Note: the PDK is modified. The flow below ran on ASAP7 with modified .lib files, in which the cells' delays, pin capacitances and power were randomly rescaled. The results are therefore not those of the original ASAP7. The other PDK files (.lef, .gds, wire RC) are unchanged.

<file path="config.mk">
export PLATFORM = asap7
export DESIGN_NAME = accu_feeder
export DESIGN_NICKNAME = d
export VERILOG_FILES = /design/src/rtl/accu_pkg.sv /design/src/rtl/accu_group_fifo.sv /design/src/rtl/accu_feeder.sv
export SDC_FILE = /design/constraint.sdc
export NUM_CORES = 1
export LEC_CHECK = 0
export BUFFER_PORTS_ARGS = -buffer_cell BUFx2_ASAP7_75t_R
export CAP_MARGIN = 20
export CORE_ASPECT_RATIO = 1.4
export CORE_UTILIZATION = 57
export CORNER = TC
export CTS_CLUSTER_SIZE = 14
export DETAILED_ROUTE_END_ITERATION = 16
export PLACE_DENSITY = 0.84
export SYNTH_ARGS = -nofsm -noshare
export SYNTH_HDL_FRONTEND = slang
export SYNTH_HIERARCHICAL = 1
export SYNTH_MINIMUM_KEEP_SIZE = 0
export SYNTH_SLANG_ARGS = --single-unit
export TC_NLDM_LIB_FILES = /design/modified/asap7sc7p5t_AO_RVT_TT_nldm_211120.lib /design/modified/asap7sc7p5t_INVBUF_RVT_TT_nldm_220122.lib /design/modified/asap7sc7p5t_OA_RVT_TT_nldm_211120.lib /design/modified/asap7sc7p5t_SIMPLE_RVT_TT_nldm_211120.lib /design/modified/asap7sc7p5t_SEQ_RVT_TT_nldm_220123.lib
</file>
<file path="constraint.sdc">
# times in ps, capacitances in fF
create_clock -name clk -period 530 [get_ports clk]
set_input_delay 106 -clock clk [delete_from_list [all_inputs] [get_ports clk]]
set_output_delay 106 -clock clk [all_outputs]
set_load 10 [all_outputs]
</file>
<file path="src/rtl/accu_pkg.sv">
// Shared constants, FSM state type and byte-select helper for the accumulator feeder.
package accu_pkg;

    localparam int BYTE_W    = 8;
    localparam int GROUP_LEN = 4;
    localparam int SUM_W     = 10;
    localparam int GROUP_W   = BYTE_W * GROUP_LEN;

    typedef enum logic {
        IDLE = 1'b0,
        SEND = 1'b1
    } state_t;

    function automatic logic [BYTE_W-1:0] group_byte(input logic [GROUP_W-1:0] grp,
                                                     input logic [1:0]         idx);
        return grp[idx*BYTE_W +: BYTE_W];
    endfunction

endpackage

</file>
<file path="src/rtl/accu_group_fifo.sv">
// Synchronous group FIFO with a head read port and a look-ahead port for the entry behind the head.
module accu_group_fifo #(
    parameter int DEPTH = 2,
    parameter int WIDTH = 32
) (
    input  logic             clk,
    input  logic             rst_n,
    input  logic             push,
    input  logic             pop,
    input  logic [WIDTH-1:0] wr_data,
    output logic [WIDTH-1:0] rd_data,
    output logic [WIDTH-1:0] rd_next,
    output logic             full,
    output logic             empty,
    output logic             multi
);

    localparam int AW = $clog2(DEPTH);
    localparam int CW = AW + 1;

    logic [WIDTH-1:0] mem_q [DEPTH];
    logic [AW-1:0]    wr_ptr_q, wr_ptr_d;
    logic [AW-1:0]    rd_ptr_q, rd_ptr_d;
    logic [CW-1:0]    count_q, count_d;
    logic             push_ok, pop_ok;

    assign full    = (count_q == CW'(DEPTH));
    assign empty   = (count_q == '0);
    assign multi   = (count_q > CW'(1));
    assign push_ok = push & ~full;
    assign pop_ok  = pop & ~empty;
    assign rd_data = mem_q[rd_ptr_q];
    assign rd_next = mem_q[rd_ptr_q + AW'(1)];

    // Pointers wrap naturally because DEPTH is a power of two.
    always_comb begin
        wr_ptr_d = push_ok ? wr_ptr_q + AW'(1) : wr_ptr_q;
        rd_ptr_d = pop_ok  ? rd_ptr_q + AW'(1) : rd_ptr_q;
        count_d  = count_q + CW'(push_ok) - CW'(pop_ok);
    end

    always_ff @(posedge clk or negedge rst_n) begin
        if (!rst_n) begin
            wr_ptr_q <= '0;
            rd_ptr_q <= '0;
            count_q  <= '0;
        end else begin
            wr_ptr_q <= wr_ptr_d;
            rd_ptr_q <= rd_ptr_d;
            count_q  <= count_d;
        end
    end

    always_ff @(posedge clk) begin
        if (push_ok) begin
            mem_q[wr_ptr_q] <= wr_data;
        end
    end

endmodule

</file>
<file path="src/rtl/accu_feeder.sv">
// Serialises buffered 32-bit groups into bytes for an accumulator.
// Optional per-group byte sum enabled by defining ACCU_FEEDER_SUM_EN.
module accu_feeder
    import accu_pkg::*;
#(
    parameter int DEPTH = 2
) (
    input  logic        clk,
    input  logic        rst_n,
    input  logic [31:0] data_in,
    input  logic        valid_in,
    output logic        ready_in,
    output logic [7:0]  data_out,
    output logic        valid_out,
    input  logic        out_ready,
    output logic        last_out,
    output logic [9:0]  sum_out,
    output logic        sum_valid
);

    logic [GROUP_W-1:0] head, head_next, next_grp;
    logic               fifo_full, fifo_empty, fifo_multi;
    logic               push, pop, xfer, next_avail;

    logic               up_q, up_d;
    state_t             state_q, state_d;
    logic [1:0]         idx_q, idx_d;
    logic [BYTE_W-1:0]  data_out_q, data_out_d;
    logic               valid_out_q, valid_out_d;
    logic               last_out_q, last_out_d;

    assign ready_in  = up_q & ~fifo_full;
    assign push      = valid_in & ready_in;
    assign xfer      = valid_out_q & out_ready;
    assign pop       = xfer & (idx_q == 2'd3);
    assign data_out  = data_out_q;
    assign valid_out = valid_out_q;
    assign last_out  = last_out_q;

    // The group behind the head is either already buffered or arriving this very cycle.
    assign next_avail = fifo_multi | push;
    assign next_grp   = fifo_multi ? head_next : data_in;

    accu_group_fifo #(
        .DEPTH (DEPTH),
        .WIDTH (GROUP_W)
    ) u_fifo (
        .clk     (clk),
        .rst_n   (rst_n),
        .push    (push),
        .pop     (pop),
        .wr_data (data_in),
        .rd_data (head),
        .rd_next (head_next),
        .full    (fifo_full),
        .empty   (fifo_empty),
        .multi   (fifo_multi)
    );

    always_comb begin
        up_d        = 1'b1;
        state_d     = state_q;
        idx_d       = idx_q;
        data_out_d  = data_out_q;
        valid_out_d = valid_out_q;
        case (state_q)
            IDLE: begin
                if (!fifo_empty) begin
                    state_d     = SEND;
                    idx_d       = 2'd0;
                    data_out_d  = group_byte(head, 2'd0);
                    valid_out_d = 1'b1;
                end
            end
            SEND: begin
                if (xfer) begin
                    if (idx_q != 2'd3) begin
                        idx_d      = idx_q + 2'd1;
                        data_out_d = group_byte(head, idx_q + 2'd1);
                    end else if (next_avail) begin
                        idx_d      = 2'd0;
                        data_out_d = group_byte(next_grp, 2'd0);
                    end else begin
                        state_d     = IDLE;
                        idx_d       = 2'd0;
                        data_out_d  = '0;
                        valid_out_d = 1'b0;
                    end
                end
            end
            default: state_d = IDLE;
        endcase
        last_out_d = valid_out_d & (idx_d == 2'd3);
    end

    always_ff @(posedge clk or negedge rst_n) begin
        if (!rst_n) begin
            up_q        <= 1'b0;
            state_q     <= IDLE;
            idx_q       <= 2'd0;
            data_out_q  <= '0;
            valid_out_q <= 1'b0;
            last_out_q  <= 1'b0;
        end else begin
            up_q        <= up_d;
            state_q     <= state_d;
            idx_q       <= idx_d;
            data_out_q  <= data_out_d;
            valid_out_q <= valid_out_d;
            last_out_q  <= last_out_d;
        end
    end

`ifdef ACCU_FEEDER_SUM_EN
    logic [SUM_W-1:0] acc_q, acc_d;
    logic [SUM_W-1:0] sum_out_q, sum_out_d;
    logic             done_q, done_d;
    logic             sum_valid_q, sum_valid_d;

    // Byte 0 seeds the running sum; the result publishes one edge after byte 3 leaves.
    always_comb begin
        acc_d = acc_q;
        if (xfer) begin
            acc_d = (idx_q == 2'd0) ? SUM_W'(data_out_q) : acc_q + SUM_W'(data_out_q);
        end
        done_d      = pop;
        sum_valid_d = done_q;
        sum_out_d   = done_q ? acc_q : sum_out_q;
    end

    always_ff @(posedge clk or negedge rst_n) begin
        if (!rst_n) begin
            acc_q       <= '0;
            done_q      <= 1'b0;
            sum_out_q   <= '0;
            sum_valid_q <= 1'b0;
        end else begin
            acc_q       <= acc_d;
            done_q      <= done_d;
            sum_out_q   <= sum_out_d;
            sum_valid_q <= sum_valid_d;
        end
    end

    assign sum_out   = sum_out_q;
    assign sum_valid = sum_valid_q;
`else
    assign sum_out   = '0;
    assign sum_valid = 1'b0;
`endif

endmodule

</file>
<file path="asap7_excerpts/config.mk">
# Some lines of asap7/config.mk
# A value set with ?= is a default, which the design's own settings replace.
export DONT_USE_CELLS          = *x1p*_ASAP7* *xp*_ASAP7*
export DONT_USE_CELLS          += SDF* ICG*
export MIN_ROUTING_LAYER       ?= M2
export MIN_CLK_ROUTING_LAYER   ?= M4
export MAX_ROUTING_LAYER       ?= M7
</file>
<file path="asap7_excerpts/tech.lef">
# Some lines of asap7/lef/asap7_tech_1x_201209.lef
LAYER M1
  TYPE ROUTING ;
  DIRECTION VERTICAL ;
  PITCH 0.036 ;
  WIDTH 0.018 ;
END M1
LAYER M2
  TYPE ROUTING ;
  DIRECTION HORIZONTAL ;
  WIDTH 0.018 ;
  PITCH 0.045 0.036 ;
END M2
LAYER M3
  TYPE ROUTING ;
  DIRECTION VERTICAL ;
  PITCH 0.036 ;
  WIDTH 0.018 ;
END M3
LAYER M4
  TYPE ROUTING ;
  DIRECTION HORIZONTAL ;
  PITCH 0.048 ;
  WIDTH 0.024 ;
END M4
LAYER M5
  TYPE ROUTING ;
  DIRECTION VERTICAL ;
  PITCH 0.048 ;
  WIDTH 0.024 ;
END M5
LAYER M6
  TYPE ROUTING ;
  DIRECTION HORIZONTAL ;
  PITCH 0.064 ;
  WIDTH 0.032 ;
END M6
LAYER M7
  TYPE ROUTING ;
  DIRECTION VERTICAL ;
  PITCH 0.064 ;
  WIDTH 0.032 ;
  TYPE ROUTING ;
  DIRECTION VERTICAL ;
END M7
# Some lines of asap7/lef/asap7sc7p5t_28_R_1x_220121a.lef
SITE asap7sc7p5t
  CLASS CORE ;
  SIZE 0.054 BY 0.270 ;
END asap7sc7p5t
</file>
<file path="asap7_excerpts/setRC.tcl">
# Some lines of asap7/setRC.tcl
# Resistance in kohm and capacitance in fF, per um of wire. Final timing uses extracted values instead.
set_layer_rc -layer M2 -resistance 4.62311E-02 -capacitance 1.84542E-01
set_layer_rc -layer M3 -resistance 3.63251E-02 -capacitance 1.53955E-01
set_layer_rc -layer M4 -resistance 2.03083E-02 -capacitance 1.89434E-01
set_layer_rc -layer M5 -resistance 1.93005E-02 -capacitance 1.71593E-01
set_layer_rc -layer M6 -resistance 1.18619E-02 -capacitance 1.76146E-01
set_layer_rc -layer M7 -resistance 1.25311E-02 -capacitance 1.47030E-01
set_wire_rc -signal -resistance 3.23151E-02 -capacitance 1.73323E-01
set_wire_rc -clock -resistance 5.13971E-02 -capacitance 1.44549E-01
</file>
<file path="asap7_excerpts/modified/cells.lib">
/* modified .lib (not the original values) */
/* An excerpt, not the whole library; the values are the modified ones that the flow read. Cells:
   for some kinds of gate, the type with the most instances after synthesis of the first run. Some
   cells of the worst setup path after synthesis of the first run are included. Delay tables are
   given for some arcs of that path, cut to the rows and columns near its slews and loads. Of an
   arc's conditions, only those that set its delay on the path are kept. Further tables are
   examples, with their first few index points only. Units and nominal conditions, the same in each
   file, are given once. Everything else is left out. */
/* /design/modified/asap7sc7p5t_AO_RVT_TT_nldm_211120.lib (modified) */
library (asap7sc7p5t_AO_RVT_TT_nldm_211120) {
  delay_model : table_lookup;
  capacitive_load_unit (1,ff);
  leakage_power_unit : "1pW";
  time_unit : "1ps";
  voltage_unit : "1V";
  input_threshold_pct_fall : 50;
  input_threshold_pct_rise : 50;
  nom_voltage : 0.7;
  output_threshold_pct_fall : 50;
  output_threshold_pct_rise : 50;
  slew_lower_threshold_pct_fall : 10;
  slew_lower_threshold_pct_rise : 10;
  slew_upper_threshold_pct_fall : 90;
  slew_upper_threshold_pct_rise : 90;
  lu_table_template (delay_template_7x7_x1) {
    variable_1 : input_net_transition;
    variable_2 : total_output_net_capacitance;
  }
  cell (AO211x2_ASAP7_75t_R) {
    area : 0.23328;
    pin (Y) {
      direction : output;
      function : "(A1 * A2) + (B) + (C)";
      timing () {
        related_pin : "B";
        timing_sense : positive_unate;
        timing_type : combinational;
        when : "(A1 * !A2 * !C)";
        cell_fall (delay_template_7x7_x1) {
          index_1 ("10, 20");
          index_2 ("1.44, 2.88, 5.76");
          values ( \
            "23.1975, 26.421, 31.7545", \
            "25.52, 28.7337, 34.0732" \
          );
        }
      }
    }
    pin (A1) {
      direction : input;
      capacitance : 0.787047;
      rise_capacitance : 0.774061;
      fall_capacitance : 0.787047;
    }
    pin (A2) {
      direction : input;
      capacitance : 0.741579;
      rise_capacitance : 0.73497;
      fall_capacitance : 0.741579;
    }
    pin (B) {
      direction : input;
      capacitance : 0.713517;
      rise_capacitance : 0.701599;
      fall_capacitance : 0.713517;
    }
    pin (C) {
      direction : input;
      capacitance : 0.748086;
      rise_capacitance : 0.748086;
      fall_capacitance : 0.7465;
    }
  }
  cell (AO21x1_ASAP7_75t_R) {
    area : 0.08748;
    leakage_power () {
      value : 122.546;
    }
    pin (Y) {
      direction : output;
      function : "(A1 * A2) + (B)";
    }
    pin (A1) {
      direction : input;
      capacitance : 0.483742;
      rise_capacitance : 0.483742;
      fall_capacitance : 0.476307;
    }
    pin (A2) {
      direction : input;
      capacitance : 0.495917;
      rise_capacitance : 0.495917;
      fall_capacitance : 0.495561;
    }
    pin (B) {
      direction : input;
      capacitance : 0.496541;
      rise_capacitance : 0.491124;
      fall_capacitance : 0.496541;
    }
  }
}
/* /design/modified/asap7sc7p5t_INVBUF_RVT_TT_nldm_220122.lib (modified) */
library (asap7sc7p5t_INVBUF_RVT_TT_nldm_211120) {
  lu_table_template (delay_template_7x7_x1) {
    variable_1 : input_net_transition;
    variable_2 : total_output_net_capacitance;
  }
  cell (BUFx2_ASAP7_75t_R) {
    area : 0.0729;
    leakage_power () {
      value : 120.055;
    }
    pin (Y) {
      direction : output;
      function : "A";
    }
    pin (A) {
      direction : input;
      capacitance : 0.491537;
      rise_capacitance : 0.491537;
      fall_capacitance : 0.491492;
    }
  }
  cell (BUFx3_ASAP7_75t_R) {
    area : 0.08748;
    pin (Y) {
      direction : output;
      function : "A";
      timing () {
        related_pin : "A";
        timing_sense : positive_unate;
        timing_type : combinational;
        cell_fall (delay_template_7x7_x1) {
          index_1 ("5, 10");
          index_2 ("2.88, 5.76, 11.52");
          values ( \
            "17.1687, 20.5891, 26.6406", \
            "18.7154, 22.1345, 28.2065" \
          );
        }
      }
    }
    pin (A) {
      direction : input;
      capacitance : 0.579223;
      rise_capacitance : 0.579223;
      fall_capacitance : 0.579201;
    }
  }
  cell (INVx1_ASAP7_75t_R) {
    area : 0.04374;
    leakage_power () {
      value : 27.1142;
    }
    pin (Y) {
      direction : output;
      function : "!A";
    }
    pin (A) {
      direction : input;
      capacitance : 0.477345;
      rise_capacitance : 0.477345;
      fall_capacitance : 0.477128;
    }
  }
  cell (INVx5_ASAP7_75t_R) {
    area : 0.10206;
    pin (Y) {
      direction : output;
      function : "!A";
      timing () {
        related_pin : "A";
        timing_sense : negative_unate;
        timing_type : combinational;
        cell_fall (delay_template_7x7_x1) {
          index_1 ("40, 80");
          index_2 ("2.88, 5.76, 11.52");
          values ( \
            "14.0726, 18.953, 26.3599", \
            "18.1782, 24.8863, 35.1266" \
          );
        }
      }
    }
    pin (A) {
      direction : input;
      capacitance : 2.23877;
      rise_capacitance : 2.23835;
      fall_capacitance : 2.23877;
    }
  }
}
/* /design/modified/asap7sc7p5t_OA_RVT_TT_nldm_211120.lib (modified) */
library (asap7sc7p5t_OA_RVT_TT_nldm_211120) {
  lu_table_template (delay_template_7x7_x1) {
    variable_1 : input_net_transition;
    variable_2 : total_output_net_capacitance;
  }
  power_lut_template (power_template_7x7_x1) {
    variable_1 : input_transition_time;
    variable_2 : total_output_net_capacitance;
  }
  cell (OA21x2_ASAP7_75t_R) {
    area : 0.10206;
    leakage_power () {
      value : 206.274;
    }
    pin (Y) {
      direction : output;
      function : "(A1 * B) + (A2 * B)";
      timing () {
        related_pin : "B";
        timing_sense : positive_unate;
        timing_type : combinational;
        when : "(A1 * !A2)";
        cell_rise (delay_template_7x7_x1) {
          index_1 ("20, 40, 80");
          index_2 ("1.44, 2.88");
          values ( \
            "22.9615, 26.3013", \
            "26.6586, 30.039", \
            "32.2074, 35.6797" \
          );
        }
      }
      internal_power () {
        related_pin : "B";
        when : "(!A1 * A2)";
        rise_power (power_template_7x7_x1) {
          index_1 ("5, 10");
          index_2 ("1.44, 2.88, 5.76");
          values ( \
            "0.173348, 0.181725, 0.190224", \
            "0.169653, 0.177777, 0.186493" \
          );
        }
      }
    }
    pin (A1) {
      direction : input;
      capacitance : 0.571325;
      rise_capacitance : 0.563559;
      fall_capacitance : 0.571325;
    }
    pin (A2) {
      direction : input;
      capacitance : 0.602438;
      rise_capacitance : 0.601442;
      fall_capacitance : 0.602438;
    }
    pin (B) {
      direction : input;
      capacitance : 0.589834;
      rise_capacitance : 0.589834;
      fall_capacitance : 0.582064;
    }
  }
}
/* /design/modified/asap7sc7p5t_SIMPLE_RVT_TT_nldm_211120.lib (modified) */
library (asap7sc7p5t_SIMPLE_RVT_TT_nldm_211120) {
  lu_table_template (delay_template_7x7_x1) {
    variable_1 : input_net_transition;
    variable_2 : total_output_net_capacitance;
  }
  power_lut_template (power_template_7x7_x1) {
    variable_1 : input_transition_time;
    variable_2 : total_output_net_capacitance;
  }
  cell (AND2x2_ASAP7_75t_R) {
    area : 0.08748;
    leakage_power () {
      value : 160.271;
    }
    pin (Y) {
      direction : output;
      function : "(A * B)";
      timing () {
        related_pin : "A";
        timing_sense : positive_unate;
        timing_type : combinational;
        cell_fall (delay_template_7x7_x1) {
          index_1 ("10, 20, 40");
          index_2 ("1.44, 2.88, 5.76");
          values ( \
            "30.1977, 34.6856, 41.9713", \
            "35.3332, 39.6588, 46.9938", \
            "44.5637, 49.0138, 56.4209" \
          );
        }
      }
    }
    pin (A) {
      direction : input;
      capacitance : 0.492993;
      rise_capacitance : 0.492993;
      fall_capacitance : 0.479505;
    }
    pin (B) {
      direction : input;
      capacitance : 0.536848;
      rise_capacitance : 0.536546;
      fall_capacitance : 0.536848;
    }
  }
  cell (NAND2x1_ASAP7_75t_R) {
    area : 0.08748;
    leakage_power () {
      value : 71.1637;
    }
    pin (Y) {
      direction : output;
      function : "(!A) + (!B)";
      timing () {
        related_pin : "B";
        timing_sense : negative_unate;
        timing_type : combinational;
        cell_rise (delay_template_7x7_x1) {
          index_1 ("5, 10, 20");
          index_2 ("0.72, 1.44");
          values ( \
            "12.2917, 16.7646", \
            "14.8365, 19.2262", \
            "19.4303, 24.4987" \
          );
        }
      }
      internal_power () {
        related_pin : "B";
        rise_power (power_template_7x7_x1) {
          index_1 ("5, 10, 20");
          index_2 ("0.72, 1.44");
          values ( \
            "0.20359, 0.211688", \
            "0.19558, 0.201926", \
            "0.187657, 0.192485" \
          );
        }
      }
    }
    pin (A) {
      direction : input;
      capacitance : 0.910968;
      rise_capacitance : 0.910968;
      fall_capacitance : 0.877653;
    }
    pin (B) {
      direction : input;
      capacitance : 0.911105;
      rise_capacitance : 0.909736;
      fall_capacitance : 0.911105;
    }
  }
  cell (NOR2x1_ASAP7_75t_R) {
    area : 0.08748;
    leakage_power () {
      value : 59.9058;
    }
    pin (Y) {
      direction : output;
      function : "(!A * !B)";
      timing () {
        related_pin : "A";
        timing_sense : negative_unate;
        timing_type : combinational;
        cell_rise (delay_template_7x7_x1) {
          index_1 ("5, 10, 20");
          index_2 ("0.72, 1.44");
          values ( \
            "8.54645, 11.13", \
            "9.93105, 12.535", \
            "12.1294, 15.0269" \
          );
        }
      }
    }
    pin (A) {
      direction : input;
      capacitance : 0.931265;
      rise_capacitance : 0.896281;
      fall_capacitance : 0.931265;
    }
    pin (B) {
      direction : input;
      capacitance : 0.945977;
      rise_capacitance : 0.945977;
      fall_capacitance : 0.94368;
    }
  }
  cell (OR2x2_ASAP7_75t_R) {
    area : 0.08748;
    leakage_power () {
      value : 78.0967;
    }
    pin (Y) {
      direction : output;
      function : "(A) + (B)";
      timing () {
        related_pin : "A";
        timing_sense : positive_unate;
        timing_type : combinational;
        cell_fall (delay_template_7x7_x1) {
          index_1 ("10, 20");
          index_2 ("1.44, 2.88");
          values ( \
            "22.6932, 25.8428", \
            "25.0878, 28.2394" \
          );
        }
      }
    }
    pin (A) {
      direction : input;
      capacitance : 0.597926;
      rise_capacitance : 0.58464;
      fall_capacitance : 0.597926;
    }
    pin (B) {
      direction : input;
      capacitance : 0.614502;
      rise_capacitance : 0.614502;
      fall_capacitance : 0.61308;
    }
  }
  cell (TIEHIx1_ASAP7_75t_R) {
    area : 0.04374;
    leakage_power () {
      value : 0.68393;
    }
    pin (H) {
      direction : output;
      function : "1";
    }
  }
  cell (XOR2x2_ASAP7_75t_R) {
    area : 0.16038;
    leakage_power () {
      value : 268.01;
    }
    pin (Y) {
      direction : output;
      function : "(A * !B) + (!A * B)";
      timing () {
        related_pin : "A";
        timing_sense : positive_unate;
        timing_type : combinational;
        when : "!B";
        cell_rise (delay_template_7x7_x1) {
          index_1 ("5, 10");
          index_2 ("1.44, 2.88, 5.76");
          values ( \
            "17.022, 19.9089, 24.8565", \
            "17.9134, 20.7983, 25.7458" \
          );
        }
      }
    }
    pin (A) {
      direction : input;
      capacitance : 0.79192;
      rise_capacitance : 0.721666;
      fall_capacitance : 0.79192;
    }
    pin (B) {
      direction : input;
      capacitance : 0.835947;
      rise_capacitance : 0.835947;
      fall_capacitance : 0.82933;
    }
  }
}
/* /design/modified/asap7sc7p5t_SEQ_RVT_TT_nldm_220123.lib (modified) */
library (asap7sc7p5t_SEQ_RVT_TT_nldm_220123) {
  lu_table_template (delay_template_7x7) {
    variable_1 : input_net_transition;
    variable_2 : total_output_net_capacitance;
  }
  power_lut_template (passive_power_template_7x1) {
    variable_1 : input_transition_time;
  }
  cell (DFFASRHQNx1_ASAP7_75t_R) {
    area : 0.37908;
    pin (QN) {
      direction : output;
      function : "IQN";
      timing () {
        related_pin : "CLK";
        timing_sense : non_unate;
        timing_type : rising_edge;
        cell_rise (delay_template_7x7) {
          index_1 ("5, 10");
          index_2 ("2.88, 5.76, 11.52");
          values ( \
            "76.0519, 92.5572, 120.963", \
            "78.0746, 94.5809, 122.987" \
          );
        }
      }
    }
    pin (CLK) {
      direction : input;
      capacitance : 0.435125;
      rise_capacitance : 0.435125;
      fall_capacitance : 0.43343;
    }
    pin (D) {
      direction : input;
      capacitance : 0.527978;
      rise_capacitance : 0.527978;
      fall_capacitance : 0.52523;
    }
    pin (RESETN) {
      direction : input;
      capacitance : 0.695403;
      rise_capacitance : 0.695403;
      fall_capacitance : 0.693085;
    }
    pin (SETN) {
      direction : input;
      capacitance : 1.01468;
      rise_capacitance : 1.01261;
      fall_capacitance : 1.01468;
    }
    ff (IQN,IQNN) {
      clear : "!SETN";
      clocked_on : "CLK";
      next_state : "!D";
      preset : "!RESETN";
    }
  }
  cell (DFFHQNx1_ASAP7_75t_R) {
    area : 0.2916;
    leakage_power () {
      value : 133.247;
    }
    pin (QN) {
      direction : output;
      function : "IQN";
    }
    pin (CLK) {
      direction : input;
      capacitance : 0.446252;
      rise_capacitance : 0.445999;
      fall_capacitance : 0.446252;
      internal_power () {
        when : "(!D * !QN)";
        fall_power (passive_power_template_7x1) {
          index_1 ("5, 10");
          values ( \
            "0.608267, 0.604629" \
          );
        }
      }
    }
    pin (D) {
      direction : input;
      capacitance : 0.525293;
      rise_capacitance : 0.525293;
      fall_capacitance : 0.522364;
    }
    ff (IQN,IQNN) {
      clocked_on : "CLK";
      next_state : "!D";
    }
  }
}
</file>
Results with the modified .lib:
# Cells and area after synthesis of the first run, for the excerpt's cell types
# synth_cell_usage
lib_cell,n,total_area_um2
NAND2x1,130,11.372
OA21x2,129,13.166
INVx1,90,3.937
DFFHQNx1,64,18.662
BUFx2,34,2.479
DFFASRHQNx1,18,6.823
AO21x1,16,1.400
OR2x2,11,0.962
NOR2x1,8,0.700
AND2x2,6,0.525
BUFx3,6,0.525
XOR2x2,2,0.321
TIEHIx1,2,0.087
AO211x2,1,0.233
INVx5,1,0.102
types not in the excerpt (21),77,10.498
total,595,71.792

# Worst setup path after synthesis of the first run, arc by arc
# OpenSTA, ideal clock, no wires.
# synth_launch
path_kind,register -> register
launch_clock_arrival_ps,0.0
# synth_arcs
lib_cell,pins,edge_in_out,input_transition_ps,load_fF,cell_delay_ps
DFFASRHQNx1,CLK->QN,rise->rise,0.0,3.83,79.4
INVx5,A->Y,rise->fall,55.2,3.59,17.0
AND2x2,A->Y,fall->fall,19.3,1.20,34.2
OR2x2,A->Y,fall->fall,12.9,0.58,21.5
BUFx3,A->Y,fall->fall,7.8,7.15,22.9
INVx4,A->Y,fall->rise,18.7,11.03,23.9
AND2x2,B->Y,rise->rise,33.3,3.57,45.4
INVx2,A->Y,rise->fall,29.6,2.84,17.9
AO211x2,B->Y,fall->fall,19.5,2.15,27.0
BUFx12f,A->Y,fall->fall,12.9,11.67,19.6
BUFx12f,A->Y,fall->fall,11.2,9.11,18.1
NAND2x1,B->Y,fall->rise,9.7,0.59,13.9
OA21x2,B->Y,rise->rise,27.6,0.53,22.2
# synth_path_end
t_arrival_ps,363.2
required_time_ps,511.0
path_slack_ps,147.8

Results with the modified .lib:
==> results.sh, run 1 <==
export IMPL_status="completed"
export IMPL_fin_crit_sh_pct=81.3
export IMPL_crit_required_ps=574
export IMPL_cp_end_kind="flip-flop"
export IMPL_yosys_warnings=33
export IMPL_slew_violations=0
export IMPL_num_vias=4168
export IMPL_syn_area_um2=66.0
export IMPL_avgSynthCellArea_um2=0.127
export IMPL_place_ws_ps=107
export IMPL_min_path_type="input pin to async pin"
export IMPL_cts_resized=0
export IMPL_clock_latency_ps=57
export IMPL_grtUsagem3_pct=18.5
export IMPL_cts_htree_levels=3
export IMPL_busiest_layer="M3"
export IMPL_hold_buffers=0
export IMPL_cts_buffers=9
export IMPL_io_pin_count=58
export IMPL_tns_ps=0
export IMPL_grt_max_degree=49
export IMPL_leakagePower_nw=43.8
export IMPL_post_cts_setup_buffers=0
export IMPL_critPathArrivalTime_ps=475
export IMPL_grt_ovfl_total=0
export IMPL_hold_viol=0
export IMPL_reg2reg_depth=9
export IMPL_wl_per_cell_um=1.63
export IMPL_grt_use_total_pct=8.58
export IMPL_cts_clk_slew_worst_paths_ps=22
export IMPL_cap_viol_max_count=0
export IMPL_drcViolationCount=0
export IMPL_fp_dieArea_um2=163
export IMPL_firstDrtPassIters=4
export IMPL_area_growth_pct=6.32
export IMPL_row_count=46
export IMPL_syn_inst=520
export IMPL_start_kind="flip-flop"
export IMPL_worst_pin_slew_ps=172
export IMPL_initialDrtViolationCount=127
export IMPL_via_per_inst=6.31
export IMPL_slew_headroom_pct=46.4
export IMPL_ir_drop_v=0.00377
export IMPL_clockBufferDepth=2
export IMPL_clock_fmax_mhz=2320
export IMPL_finClkSkew_ps=3.63
export IMPL_fin_nets=600
export IMPL_cts_sinks=82
export IMPL_coreArea_um2=112
export IMPL_path_class="flip-flop to flip-flop"
export IMPL_layout_commonest_cell="NAND2x1"
export IMPL_port_buffer_count=46
export IMPL_power_density_nw_per_um2=16100
export IMPL_ant_nets=0
export IMPL_dieWidth_um=11.1
export IMPL_hpwl_um=828
export IMPL_antenna_cells=0
export IMPL_cts_tree="built"
export IMPL_fin_crit_ps=431
export IMPL_layout_setup_ws_ps=98.9
export IMPL_drt_total_wl_mm=1.08
export IMPL_die_h_um=14.7
export IMPL_drive_gt1_share_pct=36.4
export IMPL_rsz0062_at_grt="no"
export IMPL_initial_core_util_pct=58.9
export IMPL_use_m2_pct=16.8
export IMPL_critPathMaxFanout=27
export IMPL_final_cell_mix="106 x NAND2x1, 105 x OA21x2, 66 x INVx1"
export IMPL_ctsRootBufferMaster="BUFx4"
export IMPL_grt_util_m4_pct=2.84
export IMPL_finalSetupViolCount=0
export IMPL_gp_congestion=0.560
export IMPL_grt_pass1_wl_mm=1.82
export IMPL_grt_pass1_vias=4073
==> path summary, 6_finish.rpt <==
check                                     end               from  slack [ps]
max in group asynchronous                up_q              rst_n         463
setup reg to reg           u_fifo/mem_q[0][4]  u_fifo/count_q[0]          99
hold / removal                       last_out              rst_n          44
setup / recovery           u_fifo/mem_q[0][4]  u_fifo/count_q[0]          99
hold reg to reg                   data_out[3]        data_out[3]          62
min in group clk                  data_out[3]        data_out[3]          62
==> per-layer routing <==
layer	vias up	wire, um
M1	1720	-
M2	2211	380
M3	186	572
M4	51	73
M5	0	51
M6	0	0
M7	-	0
==> worst max-delay path, stage by stage, from the launching register on <==
cell	delay, ps
DFFASRHQNx1	97
AND2x2	50
OR2x2	36
INVx4	14
AND2x2	41
NAND2x1	19
AO21x2	63
BUFx6f	41
NAND2x1	23
OA21x2	23
==> report_power, final <==
group	switching (mW)	internal, mW
combinational	0.286	0.315
clock	0.0603	0.0369
sequential	0.0753	0.355
total	0.422	0.706
==> per-stage QoR <==
stage / hold WS (ps) / power [mW] / utilization (%) / std cells / area, um^2
floorplan: 60.2 / 1.01 / - / 547 / 67.2
global route: 42.5 / 1.17 / 62.6 / 661 / 70.1
detailed placement: 62.5 / 1.04 / 61.3 / 645 / 68.7
finish: 43.8 / 1.13 / 62.6 / 661 / 70.1
global placement: 62.2 / 1.03 / 61.3 / 645 / 68.7
CTS: 44.0 / 1.13 / 62.6 / 661 / 70.1
==> area by class of cell <==
type                       instances  area [um^2]
inverter                          70         3.21
clock buffer                       9        0.919
multi-input combinational        317         31.8
tap                               92         2.68
tie                               30         1.31
clock inverter                     7        0.525
fill                             612         41.9
sequential                        82         25.5
timing repair buffer              54         4.17
==> flip-flops by register name (all words and copies together), names as in the netlist <==
register and flops:
valid_out 1, u_fifo/rd_ptr_q 1, u_fifo/wr_ptr_q 1, idx_q 2, u_fifo/mem_q 64, last_out 1, data_out 8, u_fifo/count_q 2
state_q 1, up_q 1
No activity file was read; power rests on OpenSTA's default activity.
==> run 2, diff against run 1 <==
Settings changed: CORE_UTILIZATION 57 to 54.
Clock period 530 ps to 390 ps, I/O delays scaled along.
Results with the modified .lib:
==> run 2 against run 1 <==
Worst hold slack worse by 28 ps. Critical path depth up 1. Sequential share of layout area down 0.52 points. Sequential cell count unchanged. Maximum frequency up 15%. Via count down 0.19%. Critical path type unchanged.
==> results.sh, run 2 (same netlist as run 1, synthesis figures left out) <==
export IMPL_status="completed"
export IMPL_clock_fmax_mhz=2660
export IMPL_cts_htree_levels=3
export IMPL_drive_gt1_share_pct=37.2
export IMPL_power_density_nw_per_um2=21800
export IMPL_port_buffer_count=46
export IMPL_die_h_um=15.1
export IMPL_clockBufferDepth=2
export IMPL_final_cell_mix="105 x NAND2x1, 105 x OA21x2, 67 x INVx1"
export IMPL_leakagePower_nw=45.1
export IMPL_hold_buffers=0
export IMPL_path_class="flip-flop to flip-flop"
export IMPL_grt_pass1_wl_mm=1.82
export IMPL_grt_max_degree=42
export IMPL_sw_frac_of_total_pct=37.3
export IMPL_clkPwrFrac_pct=8.5
export IMPL_dieWidth_um=11.3
export IMPL_cts_sinks=82
export IMPL_worst_pin_slew_ps=84.7
export IMPL_cp_end_kind="flip-flop"
export IMPL_wl_per_cell_um=1.63
export IMPL_seq_power_share_pct=36.8
export IMPL_tns_ps=0
export IMPL_rsz0062_at_grt="no"
export IMPL_hold_viol=0
export IMPL_cts_clk_slew_worst_paths_ps=22
export IMPL_gp_congestion=0.599
export IMPL_ir_drop_v=0.00624
export IMPL_initial_core_util_pct=54.8
export IMPL_drcViolationCount=0
export IMPL_min_path_type="input pin to async pin"
export IMPL_fp_dieArea_um2=171
export IMPL_largest_register="u_fifo/mem_q"
export IMPL_critPathMaxFanout=35
export IMPL_ctsRootBufferMaster="BUFx4"
export IMPL_grt_ovfl_total=0
export IMPL_finalSetupViolCount=0
export IMPL_finClkSkew_ps=3.99
export IMPL_io_pin_count=58
export IMPL_initialDrtViolationCount=122
export IMPL_crit_required_ps=433
export IMPL_slew_headroom_pct=73.5
export IMPL_whs_ps=16.1
export IMPL_critPathArrivalTime_ps=419
export IMPL_drt_total_wl_mm=1.10
export IMPL_largest_reg_flops=64
export IMPL_power_share_combinational_pct=54.6
export IMPL_ant_nets=0
export IMPL_fin_nets=607
export IMPL_internal_power_mw=0.973
export IMPL_antenna_cells=0
export IMPL_row_count=48
export IMPL_final_util_pct=59.1
export IMPL_area_growth_pct=7.87
export IMPL_slew_violations=0
export IMPL_firstDrtPassIters=4
export IMPL_coreArea_um2=120
export IMPL_reg2reg_depth=10
export IMPL_grt_pass1_vias=4099
export IMPL_cts_tree="built"
export IMPL_finalPower_mw=1.55
export IMPL_via_per_inst=6.19
export IMPL_clock_latency_ps=58
export IMPL_fin_crit_ps=376
export IMPL_hpwl_um=847
export IMPL_rrSetupSlack_ps=14
export IMPL_r2r_end="u_fifo/mem_q[0][14]"
export IMPL_timing_rr_start="u_fifo/count_q[1]"
export IMPL_cap_viol_max_count=0
export IMPL_start_kind="flip-flop"
export IMPL_grt_use_total_pct=8.24
export IMPL_p_sw_mw=0.579
export IMPL_cts_buffers=9
export IMPL_fin_crit_sh_pct=96.5
export IMPL_num_vias=4160
## run 2: cell count changes in the layout (fill, tap and decap cells not counted), sizes merged
cell | previous run | this run
BUF | 63 | 70
## run 2: critical path, cell delays in order (launching register included)
cell and delay [ps]:
DFFASRHQNx1 82, INVx5 12, AND2x2 32, OR2x2 36, INVx4 16, AND2x4 34
NAND2x1 16, AO21x2 39, BUFx10 35, NAND2x1 27, OA21x2 23
## run 2: repair_timing
| item | 4_1_cts | 5_1_grt |
|---|---|---|
| setup buffers | 1 | 0 |
| endpoints found under the setup margin | 1 | 21 |
| endpoints found under the hold margin | 0 | 0 |
| pin swaps | 0 | 0 |
| gates resized for setup | 0 | 3 |
## run 2: power by group through the flow
stage / Combinational, mW / Sequential [mW] / Clock (mW)
floorplan: 0.807 / 0.572 / 0
global placement: 0.830 / 0.580 / 0
detailed placement: 0.841 / 0.583 / 0
CTS: 0.845 / 0.572 / 0.132
global route: 0.884 / 0.580 / 0.140
finish: 0.848 / 0.571 / 0.132
## run 2: layout make-up
type,instances,area [um^2]
sequential,82,25.5
inverter,70,3.21
tie,30,1.31
fill,657,49.2
tap,96,2.80
clock buffer,9,0.919
timing repair buffer,61,4.96
clock inverter,7,0.525
multi-input combinational,317,32.0
## run 2: metal layers
layer | global-route usage (%) | wire length (um) | vias up
M6 | 0 | 0 | 0
M3 | 17.7 | 580 | 178
M2 | 16.7 | 381 | 2204
M7 | 0 | 0 | -
M4 | 2.47 | 85 | 44
M5 | 3.15 | 48 | 0
M1 | - | - | 1734
## run 2: worst max path at each step
stage                       from                  end  slack, ps  cells past startpoint
6_report       u_fifo/count_q[1]  u_fifo/mem_q[0][14]         14                     10
3_3_place_gp   u_fifo/count_q[1]   u_fifo/mem_q[0][6]         11                     10
3_5_place_dp   u_fifo/count_q[1]   u_fifo/mem_q[0][6]          1                     10
4_1_cts        u_fifo/count_q[1]  u_fifo/mem_q[0][14]          9                     10
2_1_floorplan  u_fifo/count_q[1]   u_fifo/mem_q[1][3]          8                     12
5_1_grt        u_fifo/count_q[1]  u_fifo/mem_q[0][14]          6                     10
## run 2: through the flow
| stage | area, um^2 | setup slack (ps) | instances |
|---|---|---|---|
| 6_report | 71.2 | 13.8 | 672 |
| 2_1_floorplan | 67.2 | 7.77 | 547 |
| 3_3_place_gp | 69.5 | 10.9 | 655 |
| 5_1_grt | 71.2 | 5.77 | 672 |
| 3_5_place_dp | 69.5 | 1.44 | 655 |
| 4_1_cts | 71.0 | 8.55 | 672 |
